`config.mk`:
```
export PLATFORM = ihp-sg13g2
export DESIGN_NAME = lin_vote
export DESIGN_NICKNAME = d
export VERILOG_FILES = /design/src/rtl/lin_vote.sv
export SDC_FILE = /design/constraint.sdc
export NUM_CORES = 1
export LEC_CHECK = 0
export BUFFER_PORTS_ARGS = -buffer_cell sg13g2_buf_2
export CAP_MARGIN = 30
export CORE_AREA = 18 18 81 84
export CTS_CLUSTER_DIAMETER = 30
export CTS_CLUSTER_SIZE = 4
export DETAILED_ROUTE_END_ITERATION = 16
export DIE_AREA = 0 0 99 102
export GPL_TIMING_DRIVEN = 0
export HOLD_SLACK_MARGIN = 0.03
export PLACE_DENSITY = 0.73
export SLEW_MARGIN = 10
export SYNTH_ARGS = -nofsm -noshare
export SYNTH_HDL_FRONTEND = slang
export SYNTH_SLANG_ARGS = --single-unit
```
`constraint.sdc`:
```
create_clock -name clk_i -period 1.2 [get_ports clk_i]
set_clock_uncertainty 0.1 [all_clocks]
set_input_delay 0.12 -clock clk_i [delete_from_list [all_inputs] [get_ports clk_i]]
set_output_delay 0.12 -clock clk_i [all_outputs]
set_load 0.01 [all_outputs]
```
`src/rtl/lin_vote.sv`:
```
// Frame brightness voter: counts bright pixels per frame, freezes the count
// at the end of the last active line, and debounces the resulting bright/dark vote.
module lin_vote #(
   parameter int CH       = 3,
   parameter int MAX      = 2,
   parameter int LUM_TH   = 128,
   parameter int HI_TH    = MAX / 2,
   parameter int LO_TH    = MAX / 2,
   parameter int DEBOUNCE = 1,
   localparam int W       = $clog2(MAX + 1)
) (
   input  logic            clk_i,
   input  logic            rst_i,
   input  logic            vp_last_i,
   input  logic            de_i,
   input  logic [8*CH-1:0] wd_i,
   output logic            rx_o,
   output logic [W-1:0]    count_o,
   output logic            valid_o
);

   if (CH < 1 || CH > 4) begin : g_bad_ch
      $error("lin_vote: CH must be 1..4");
   end
   if (MAX < 1 || HI_TH > MAX || LO_TH > HI_TH || LO_TH < 0) begin : g_bad_th
      $error("lin_vote: thresholds must satisfy 0 <= LO_TH <= HI_TH <= MAX, MAX >= 1");
   end
   if (DEBOUNCE < 1 || DEBOUNCE > 15) begin : g_bad_db
      $error("lin_vote: DEBOUNCE must be 1..15");
   end

   localparam logic [9:0]   SUM_TH  = 10'(CH * LUM_TH);
   localparam logic [W-1:0] CNT_MAX = W'(MAX);
   localparam logic [W-1:0] HI_V    = W'(HI_TH);
   localparam logic [W-1:0] LO_V    = W'(LO_TH);
   localparam logic [3:0]   DB_V    = 4'(DEBOUNCE);

   typedef enum logic [1:0] {
      V_HOLD,
      V_BRIGHT,
      V_DARK
   } vote_t;

   logic [9:0]   sum;
   logic         bright;
   logic         de_r;
   logic         freeze;
   logic         upd;
   logic [W-1:0] cnt_run;
   logic [W-1:0] frozen;
   logic [3:0]   dbc;
   logic [3:0]   dbc_next;
   logic [3:0]   dbc_inc;
   logic         rx_next;
   logic         opp;
   vote_t        vote;

   // channel sum is 10 bits so 4 x 255 never truncates
   always_comb begin
      sum = '0;
      for (int k = 0; k < CH; k++) begin
         sum = sum + 10'(wd_i[8*k +: 8]);
      end
   end

   assign bright = de_i && (sum >= SUM_TH);
   // falling edge of de during the last line marks the end of the frame
   assign freeze = vp_last_i && !de_i && de_r;

   always_comb begin
      vote = V_HOLD;
      if (frozen >= HI_V) begin
         vote = V_BRIGHT;
      end else if (frozen < LO_V) begin
         vote = V_DARK;
      end
   end

   always_comb begin
      opp      = ((vote == V_BRIGHT) && !rx_o) || ((vote == V_DARK) && rx_o);
      dbc_inc  = dbc + 4'd1;
      rx_next  = rx_o;
      dbc_next = '0;
      if (opp) begin
         if (dbc_inc == DB_V) begin
            rx_next = !rx_o;
         end else begin
            dbc_next = dbc_inc;
         end
      end
   end

   always_ff @(posedge clk_i) begin
      if (rst_i) begin
         de_r    <= 1'b0;
         cnt_run <= '0;
         frozen  <= '0;
         upd     <= 1'b0;
         dbc     <= '0;
         rx_o    <= 1'b0;
         count_o <= '0;
         valid_o <= 1'b0;
      end else begin
         de_r    <= de_i;
         valid_o <= upd;
         if (freeze) begin
            frozen  <= cnt_run;
            cnt_run <= '0;
            upd     <= 1'b1;
         end else begin
            upd <= 1'b0;
            if (bright && (cnt_run != CNT_MAX)) begin
               cnt_run <= cnt_run + 1'b1;
            end
         end
         if (upd) begin
            count_o <= frozen;
            rx_o    <= rx_next;
            dbc     <= dbc_next;
         end
      end
   end

endmodule

```
# Word level (Yosys, flattened, before mapping)
# Index checks and enable logic that the tools add are counted.
# totals
input_bits,28
ff_bits,14
elab_cells,35
output_inout_bits,4
# op_classes
n_addsub,4
n_mux,5
n_eq_ne,4
reduce_logical,11
n_lt_le_gt_ge,3
# op_table
op,n
9-bit by 8-bit adder with 10-bit output,1
"10-bit by 9-bit >= comparator with 1-bit output, second input constant",1
8-bit by 8-bit adder with 9-bit output,1
4-bit two-way mux,2
1-bit logical AND,6
"4-bit by 1-bit adder with 4-bit output, second input constant",1
"4-bit by 1-bit equality test with 1-bit output, second input constant",1
2-bit two-way mux,2
3-bit AND reduction,1
"2-bit by 1-bit adder with 2-bit output, second input constant",1
"2-bit by 1-bit equality test with 1-bit output, second input constant",1
"2-bit equality test, second input constant",1
"2-bit by 1-bit >= comparator with 1-bit output, second input constant",1
1-bit zero test,2
"2-bit by 1-bit less-than comparator with 1-bit output, second input constant",1
"2-bit inequality test, second input constant",1
2-bit OR reduction,1
1-bit logical OR,1
1-bit two-way mux,1

# Logic depth before layout (Yosys ltp)
# Gate-level depths: netlist of the first run.
# logic_depth
ltp_word,7
depth_mapped,7
depth_no_buf,7

# Worst setup path after synthesis of the first run
# No wires, ideal clock.
# synth_timing
kind,input to register
start,input port wd_i[13]
end,register cnt_run[1]
slack_ns,0.047
arrival_time_ns,0.926
cell_stages,7
path_cell_list,xnor2_1 -> xor2_1 -> o21ai_1 -> nand4_1 -> a22oi_1 -> mux2_1 -> o21ai_1
# synth_via
elab_chain_len,5
# synth_lines
item,line,source
from (decl),16,"input logic [8*CH-1:0] wd_i,"
8-bit by 8-bit adder with 9-bit output,62,sum = sum + 10'(wd_i[8*k +: 8]);
9-bit by 8-bit adder with 10-bit output,62,
10-bit by 9-bit >= comparator with 1-bit output,66,assign bright = de_i && (sum >= SUM_TH);
1-bit logical AND,66,
1-bit logical AND,112,if (bright && (cnt_run != CNT_MAX)) begin
to (signal assigned),113,cnt_run <= cnt_run + 1'b1;
to (decl),49,logic [W-1:0] cnt_run;
# Every way passes these cells.
# A chain may end at the register's enable or synchronous reset.

# Worst setup path after layout of the first run
# Same ends and word-level chain as after synthesis.

==> results.txt, run 1 <==
outcome = complete, no violations
clock buffer depth = 2
measured slew at the worst slew-check pin = 0.260 ns
most instantiated cells after synthesis = nand2_1, dfrbpq_1, xnor2_1, nor2_1, o21ai_1
I/O pin count = 32
CP Capture Type = flop
post-synth top area share = 37.2%
top-count cell post-synth = nand2_1
Crit Path Category = input pin to flop
Remaining DRCs = 0
post-synthesis cell count = 132
post-place instance area = 2220 sq um
H-tree depth = 1
Worst Path Required = 1.15 ns
total CTS buffers = 3
Post-Syn Area = 1840 sq um
Syn. warnings = 1
core area = 4010 sq um
Clk Latency, worst-skew pair = 0.17 ns
predominant post-synthesis flop cell = dfrbpq_1
GPL Wtd Cong = 0.486
PortBufs = 30
initial antenna violation count = 0
Fin. Hold Viols = 0
antenna-violating nets left = 0
CTS tree = done
Clock Tree Root = buf_2
number of global-route vias before repair = 1,071
WP data arrival = 1.08 ns
Synth cell types = 26
Yosys top cell by area = dfrbpq_1
Final Cycle Share = 94.1%
peak supply drop = 2.16 mV
die area = 10,100 sq um
total power = 0.981 mW
TritonCTS Sinks = 14
Area Overhead vs Synth = 23.9%
Die H = 102 um
GR Util All Layers = 5.45%
first-pass GRT wire length = 6.10 mm
vias = 1,000
Seq/Total Area, Yosys = 37.2%
Syn Area/Cell = 14.0 sq um
worst min path class = input pin to flop
Setup crit start kind = input pin
synthesized flop and latch total = 14
RSZ-0062 raised after global routing = no
# rows = 17
PostCTS Resize Cnt = 0
Slew Limit Fails = 0
Max-cap violations = 0
Tapcell Cnt = 0
cell area after layout = 2280 sq um
Detailed Route WL = 3.65 mm
nets = 212
clock slew at reported path FFs = 0.07 ns
power per cell area = 430 nW/um^2
Max Fclk = 886 MHz
initial core utilization = 45.9%
vias per cell = 5.49
drt first pass iters = 4
Setup Fix Bufs, Post-CTS = 0
share of layout cells above drive strength 1 = 18.1%
Slew headroom = 89.6%
pins over their fanout limit = 0
# fillers = 242
DR WL/cell = 20.0 um
die width = 99 um
final setup fails = 0
largest net degree at the start of global routing = 9
LEAKAGE = 114 nW
total grt overflow = 0
largest cells by area after synthesis = dfrbpq_1, xnor2_1, nand2_1
# diodes = 0
1st-iter DRT viols = 42
hpwl dp = 3.17 mm
crit path max fanout = 3
Min Clock Period, post-route = 1.13 ns
==> stage by stage <==
| stage | hold slack [ns] | worst slack [ns] | setup TNS, ns | cells | util [%] |
|---|---|---|---|---|---|
| 2_1_floorplan | 0.130 | 0.0465 | 0 | 145 | - |
| 3_3_place_gp | 0.198 | -0.0996 | -0.166 | 175 | 55.1 |
| 3_5_place_dp | 0.185 | -0.123 | -0.217 | 177 | 55.4 |
| 4_1_cts | 0.0325 | 0.0619 | 0 | 181 | 56.5 |
| 5_1_grt | 0.0361 | 0.0115 | 0 | 182 | 56.9 |
| 6_report | 0.0347 | 0.0709 | 0 | 182 | 56.9 |
==> cells by family (layout without fill, tap and decap cells) <==
logic type             Yosys count  count (layout)  share of synthesized area (%)
AND/OR/NAND/NOR                 60              60                           28.9
AO/OA/AOI/OAI                   29              29                           16.2
XOR/XNOR                        15              15                           11.8
flip-flops                      14              14                           37.2
buffers and inverters           11              48                           3.45
multiplexers                     2               2                           1.97
other                            1              14                          0.394
==> timing repair <==
item | CTS | global route
hold buffers | 1 | 1
endpoints found under the hold margin | 2 | 1
setup endpoints to repair | 0 | 1
==> final cells by class <==
| type | instances | area, sq um | area share [%] |
|---|---|---|---|
| Timing Repair Buffer | 34 | 319 | 14.0 |
| Clock buffer | 3 | 27.2 | 1.19 |
| Multi-Input combinational cell | 106 | 1090 | 47.5 |
| Sequential cell | 14 | 686 | 30.0 |
| Inverter | 9 | 49.0 | 2.15 |
| Tie cell | 14 | 102 | 4.45 |
| Buffer | 2 | 14.5 | 0.636 |
==> state kept, by name, summed over array words and instances (netlist names) <==
| signal | cells |
|---|---|
| dbc | 4 |
| cnt_run | 2 |
| count_o | 2 |
| frozen | 2 |
| de_r | 1 |
| rx_o | 1 |
| upd | 1 |
| valid_o | 1 |
==> per-layer routing <==
metal	track usage (%)	part of all wire [%]	wire length, um	up-vias
Metal1	-	-	-	553
Metal2	15.5	63	2310	414
Metal3	6.61	32	1170	33
Metal4	0.705	4.7	173	0
Metal5	0	0	0	-
==> cells in the final DEF (no fill, tap or decap), drive strengths merged, types with 4 or more instances in the layout <==
cell    Yosys  layout
dfrbpq     14      14
inv         9       9
o21ai      10      10
and2        5       5
a21o        4       4
or2         5       5
nor2       10      10
buf         2      37
nand2      17      17
nand3       5       5
xnor2      12      12
a21oi       7       7
a22oi       6       6
tiehi       1      14
==> worst paths after layout <==
check             slack, ns       from  cells after the start         end
setup / recovery       0.07   wd_i[13]                      8  cnt_run[1]
hold / removal         0.03  vp_last_i                      3         upd
setup reg to reg       0.14        upd                      5      dbc[0]
hold reg to reg        0.21       de_r                      2         upd
==> report_power, final <==
part           internal (mW)  switching, mW
registers              0.646         0.0127
clock network         0.0502         0.0840
logic                 0.0940         0.0932
total                  0.791          0.190
==> worst max-delay path, stage by stage <==
cell	delay, ns
buf_2	0.07
xnor2_1	0.12
xor2_1	0.13
o21ai_1	0.11
nand4_1	0.13
a22oi_1	0.16
mux2_1	0.20
o21ai_1	0.04
No activity file was read; power rests on OpenSTA's default activity.
==> run 2, diff against run 1 <==
--- a/config.mk
+++ b/config.mk
@@ -8,12 +8,14 @@
 export BUFFER_PORTS_ARGS = -buffer_cell sg13g2_buf_2
 export CAP_MARGIN = 30
 export CORE_AREA = 18 18 81 84
+export CTS_BUF_LIST = sg13g2_buf_8
 export CTS_CLUSTER_DIAMETER = 30
 export CTS_CLUSTER_SIZE = 4
 export DETAILED_ROUTE_END_ITERATION = 16
 export DIE_AREA = 0 0 99 102
 export GPL_TIMING_DRIVEN = 0
 export HOLD_SLACK_MARGIN = 0.03
+export MAX_ROUTING_LAYER = Metal4
 export PLACE_DENSITY = 0.73
 export SLEW_MARGIN = 10
 export SYNTH_ARGS = -nofsm -noshare
==> run 2 against run 1 <==
Non-clock buffer count shrank 1. Clock power grew 110%. Worst setup slack lost 0.042 ns. Largest power group unchanged.
==> results.txt, run 2 (synthesized netlist as in run 1, its figures left out) <==
outcome = complete, no violations
initial antenna violation count = 0 (unchanged)
Largest register FFs = 4 (unchanged)
clock slew at reported path FFs = 0.03 ns (-0.04 ns)
WHS = 0.0528 ns (+0.0181 ns)
peak supply drop = 2.45 mV (+13%)
final cell count without fillers = 181 (-0.55%)
placed cells = 177 (unchanged)
routing usage on Metal4 = 0.658% (-0.047 points)
antenna-violating nets left = 0 (unchanged)
Setup crit start kind = input pin
Sw Ratio = 18.0% (-1.3 points)
initial core utilization = 45.9% (unchanged)
share of layout cells above drive strength 1 = 18.2% (+0.10 points)
CTS tree = done
WP data arrival = 1.07 ns (about the same)
Psw = 0.207 mW (+8.9%)
LEAKAGE = 112 nW (-1.7%)
Metal3 usage = 6.58% (-0.037 points)
TritonCTS Sinks = 14 (unchanged)
Slew Limit Fails = 0 (unchanged)
clock buffer depth = 2 (unchanged)
RSZ-0062 raised after global routing = yes
first-pass GRT wire length = 6.03 mm (-1.1%)
worst min path class = input pin to flop
Crit Path Category = input pin to flop
Slew headroom = 88.9% (-0.67 points)
GRT busiest layer = Metal2
vias per cell = 5.51 (+0.25%)
GR Metal2 Demand/Resource = 15.6% (+0.047 points)
# diodes = 0 (unchanged)
CP Capture Type = flop
most frequent cells in the layout = buf_2, nand2_1, dfrbpq_1, tiehi, xnor2_1
total grt overflow = 0 (unchanged)
number of global-route vias before repair = 1,055 (-1.5%)
Min Clock Period, post-route = 1.17 ns (+0.0419 ns)
Worst Path Required = 1.10 ns (-0.05 ns)
P_int = 0.940 mW (+19%)
# rows = 17 (unchanged)
Seq pwr share = 58.1% (-9.1 points)
clock power share = 24.8% (+11 points)
Max-cap violations = 0 (unchanged)
Fin. Hold Viols = 0 (unchanged)
GPL Wtd Cong = 0.602 (+24%)
Die H = 102 um (unchanged)
hpwl dp = 3.17 mm (unchanged)
crit path max fanout = 3 (unchanged)
vias = 997 (-0.30%)
PortBufs = 30 (unchanged)
core area = 4010 sq um (unchanged)
total CTS buffers = 3 (unchanged)
# fillers = 232 (-4.1%)
Final Cycle Share = 97.6% (+3.5 points)
DR WL/cell = 20.5 um (+2.3%)
nets = 211 (-0.47%)
total power = 1.15 mW (+17%)
die area = 10,100 sq um (unchanged)
I/O pin count = 32 (unchanged)
Tapcell Cnt = 0 (unchanged)
final setup fails = 0 (unchanged)
H-tree depth = 1 (unchanged)
pins over their fanout limit = 0 (unchanged)
1st-iter DRT viols = 50 (+19%)
Clock Tree Root = buf_8
Remaining DRCs = 0 (unchanged)
Detailed Route WL = 3.71 mm (+1.8%)
largest net degree at the start of global routing = 9 (unchanged)
measured slew at the worst slew-check pin = 0.277 ns (+0.0169 ns)
r2r setup slk = 0.15 ns (about the same)
Biggest register = dbc
Area Overhead vs Synth = 28.8%
drt first pass iters = 4 (unchanged)
Clk Latency, worst-skew pair = 0.13 ns (-0.04 ns)
commonest non-fill, non-tap cell in the layout = buf_2
die width = 99 um (unchanged)
Logic pwr share = 17.1% (-2.0 points)
GR Util All Layers = 7.52% (+2.1 points)
Max Fclk = 854 MHz (-3.6%)
power per cell area = 483 nW/um^2 (+13%)
run 2: changes by cell type in the layout (fill, tap and decap cells not counted), sizes merged:
cell | previous run | this run
dlygate4sd3 | 2 | 0
buf | 37 | 38
run 2: final timing paths:
kind / startpoint / end / cells past startpoint
hold / removal: rst_i / count_o[0] / 2
hold reg to reg: de_r / upd / 2
setup / recovery: wd_i[21] / cnt_run[1] / 8
setup reg to reg: upd / dbc[0] / 5
run 2: routing by layer:
layer	wire length (um)	vias up
Metal1	-	552
Metal2	2380	416
Metal3	1180	29
Metal4	146	0
Metal5	0	-
run 2: timing repair:
item | CTS | global route
endpoints found under the setup margin | 0 | 2
hold buffers | 0 | 0
setup buffers | 0 | 1
resized for setup | 0 | 5
run 2: cell type report:
| class | count | area, sq um | area share (%) |
|---|---|---|---|
| plain buffers | 2 | 14.5 | 0.612 |
| clock buffers | 3 | 70.8 | 2.98 |
| inverters | 9 | 49.0 | 2.07 |
| multi-input cells | 106 | 1090 | 45.8 |
| flip-flops and latches | 14 | 686 | 28.9 |
| tie cells | 14 | 102 | 4.28 |
| repair buffers | 33 | 365 | 15.4 |
run 2: critical path, cell delays in order:
cell and delay (ns):
buf_16 0.06, xnor2_1 0.13, xnor2_1 0.14, or3_1 0.13, nand4_1 0.11, a22oi_1 0.16
mux2_1 0.20, o21ai_1 0.04
run 2: per-stage QoR:
stage               setup TNS [ns]  setup WS [ns]  instance area (sq um)  util [%]
floorplan                        0         0.0465                   1940         -
global placement            -0.166        -0.0996                   2210      55.1
detailed placement          -0.217         -0.123                   2220      55.4
CTS                              0         0.0131                   2290      57.2
global route               -0.0609        -0.0345                   2370      59.1
finish                           0         0.0290                   2370      59.1
run 2: power groups by stage:
stage | Combinational, mW | Sequential, mW | Clock, mW
CTS | 0.183 | 0.666 | 0.294
floorplan | 0.119 | 0.668 | 0
finish | 0.196 | 0.666 | 0.285
global placement | 0.172 | 0.670 | 0
global route | 0.220 | 0.668 | 0.311
detailed placement | 0.183 | 0.672 | 0
==> run 3, diff against run 2 <==
--- a/config.mk
+++ b/config.mk
@@ -7,16 +7,17 @@
 export LEC_CHECK = 0
 export BUFFER_PORTS_ARGS = -buffer_cell sg13g2_buf_2
 export CAP_MARGIN = 30
-export CORE_AREA = 18 18 81 84
+export CELL_PAD_IN_SITES_DETAIL_PLACEMENT = 1
+export CELL_PAD_IN_SITES_GLOBAL_PLACEMENT = 1
+export CORE_UTILIZATION = 37
 export CTS_BUF_LIST = sg13g2_buf_8
 export CTS_CLUSTER_DIAMETER = 30
 export CTS_CLUSTER_SIZE = 4
 export DETAILED_ROUTE_END_ITERATION = 16
-export DIE_AREA = 0 0 99 102
 export GPL_TIMING_DRIVEN = 0
 export HOLD_SLACK_MARGIN = 0.03
 export MAX_ROUTING_LAYER = Metal4
-export PLACE_DENSITY = 0.73
+export PLACE_DENSITY = 0.75
 export SLEW_MARGIN = 10
 export SYNTH_ARGS = -nofsm -noshare
 export SYNTH_HDL_FRONTEND = slang
==> run 3 against run 2 <==
The flow now finishes with violations (negative setup slack). Sequential power about the same. Critical endpoint unchanged. Critical path depth unchanged. Global-route usage down 0.75 points. Worst hold slack worse by 0.0071 ns. Die area up 10%. Total power up 0.95%. Clock-buffer cell count unchanged. Fmax down 2.8%. Via count down 3.4%. Clock power about the same. Wire length up 2.3%.
==> results.txt, run 3 (synthesized netlist as in run 1, its figures left out) <==
Max Fclk = 830 MHz (-2.8%)
GR Util All Layers = 6.77% (-0.75 points)
pre-CTS setup slack = -0.158 ns (-0.0353 ns)
WP data arrival = 1.10 ns (+0.03 ns)
H-tree depth = 1 (unchanged)
final cell count without fillers = 183 (+1.1%)
Critical R2R Capture = dbc[0]
crit path max fanout = 3 (unchanged)
Fin. Hold Viols = 0 (unchanged)
final worst setup slack = -0.00419 ns (-0.0332 ns)
Biggest register = dbc
clock buffer depth = 2 (unchanged)
Slew Limit Fails = 0 (unchanged)
I/O pin count = 32 (unchanged)
antenna-violating nets left = 0 (unchanged)
TritonCTS Sinks = 14 (unchanged)
final setup fails = 1 (+1)
crit path capture = cnt_run[1]
worst min path class = input pin to flop
most frequent cells in the layout = buf_2, nand2_1, dfrbpq_1, tiehi, xnor2_1
largest net degree at the start of global routing = 9 (unchanged)
Crit Path Category = input pin to flop
Layout Utilization = 50.1% (-9.1 points)
Die H = 106 um (+3.5%)
outcome = finished, violations left
placed cells = 177 (unchanged)
first-pass GRT wire length = 6.06 mm (+0.48%)
total CTS buffers = 3 (unchanged)
1st-iter DRT viols = 24 (-52%)
RSZ-0062 raised after global routing = yes
Setup crit start kind = input pin
PortBufs = 30 (unchanged)
setup_tns = -0.00419 ns (-0.00419 ns)
share of layout cells above drive strength 1 = 18.0% (-0.20 points)
commonest non-fill, non-tap cell in the layout = buf_2
Clock Tree Root = buf_8
clock slew at reported path FFs = 0.03 ns (about the same)
Detailed Route WL = 3.80 mm (+2.3%)
hold_buf cts = 0 (unchanged)
measured slew at the worst slew-check pin = 0.249 ns (-0.0280 ns)
# rows = 18 (+1)
failing checks = negative setup slack
CTS tree = done
Clk Latency, worst-skew pair = 0.13 ns (about the same)
nets = 213 (+0.95%)
post-place instance area = 2220 sq um (unchanged)
LEAKAGE = 140 nW (+24%)
hpwl dp = 3.17 mm (about the same)
Worst Path Required = 1.10 ns (about the same)
Reg2Reg Depth = 5 (unchanged)
CP Capture Type = flop
cell area after layout = 2390 sq um (+0.69%)
r2r setup slk = 0.18 ns (+0.03 ns)
Area Overhead vs Synth = 29.7%
die width = 106 um (+6.6%)
power per cell area = 485 nW/um^2 (+0.26%)
Slew headroom = 90.1% (+1.1 points)
CP startpoint = wd_i[13]
pins over their fanout limit = 0 (unchanged)
Tapcell Cnt = 0 (unchanged)
initial antenna violation count = 0 (unchanged)
drt first pass iters = 4 (unchanged)
vias = 963 (-3.4%)
initial core utilization = 38.6% (-7.3 points)
Final Cycle Share = 100% (+2.8 points)
Max-cap violations = 0 (unchanged)
GPL Wtd Cong = 0.619 (+2.9%)
vias per cell = 5.26 (-4.5%)
core area = 4770 sq um (+19%)
peak supply drop = 1.39 mV (-43%)
die area = 11,100 sq um (+10%)
total grt overflow = 0 (unchanged)
number of global-route vias before repair = 1,040 (-1.4%)
DR WL/cell = 20.8 um (+1.2%)
Remaining DRCs = 0 (unchanged)
Min Clock Period, post-route = 1.20 ns (+0.0332 ns)
Reg-to-Reg Start = upd
Largest register FFs = 4 (unchanged)
# diodes = 0 (unchanged)
run 3: changes by cell type in the layout (fill, tap and decap cells not counted), sizes merged:
cell and change:
buf +2
run 3: area by class of cell:
type,instances,area (sq um)
buffer,2,14.5
clock buffer,3,70.8
fill,357,2380
inverter,9,49.0
multi-input combinational,106,1090
sequential,14,686
tie,14,102
timing repair buffer,35,381
run 3: how the worst min path moves through the flow:
stage | cells after the start | startpoint | end | slack, ns
finish | 2 | rst_i | dbc[0] | 0.05
global route | 2 | rst_i | dbc[0] | 0.05
CTS | 2 | rst_i | dbc[0] | 0.04
detailed placement | 2 | rst_i | dbc[0] | 0.18
global placement | 2 | count_o[1] | count_o[1] | 0.19
floorplan | 2 | de_i | de_r | 0.13
run 3: where the power goes:
part,internal (mW),switching (mW)
Clock,0.184,0.103
Sequential,0.653,0.0124
Combinational,0.106,0.0980
Total,0.943,0.214
run 3: routing by layer:
metal   GRT usage [%]  share of wire, %  routed length, um  vias to the layer above
Metal1              -                 -                  -                      557
Metal3           6.46                36               1370                        9
Metal5              -                 0                  0                        -
Metal4          0.310               1.3                 50                        0
Metal2           13.6                63               2380                      397
run 3: through the flow:
stage | hold slack [ns] | power [mW]
2_1_floorplan | 0.130 | 0.787
3_5_place_dp | 0.180 | 0.857
5_1_grt | 0.0537 | 1.22
4_1_cts | 0.0405 | 1.15
3_3_place_gp | 0.193 | 0.846
6_report | 0.0457 | 1.16
run 3: repair_timing:
item                                    CTS  global route
pin swaps                                 2             6
cloned                                    0             0
resized for setup                         0             4
endpoints found under the setup margin    1             2
setup buffers                             1             2
run 3: critical path: stages:
cell and delay [ns]:
buf_16 0.06, xnor2_1 0.13, xnor2_1 0.13, or3_1 0.11
nand4_1 0.11, a22oi_1 0.19, mux2_1 0.21, o21ai_1 0.04
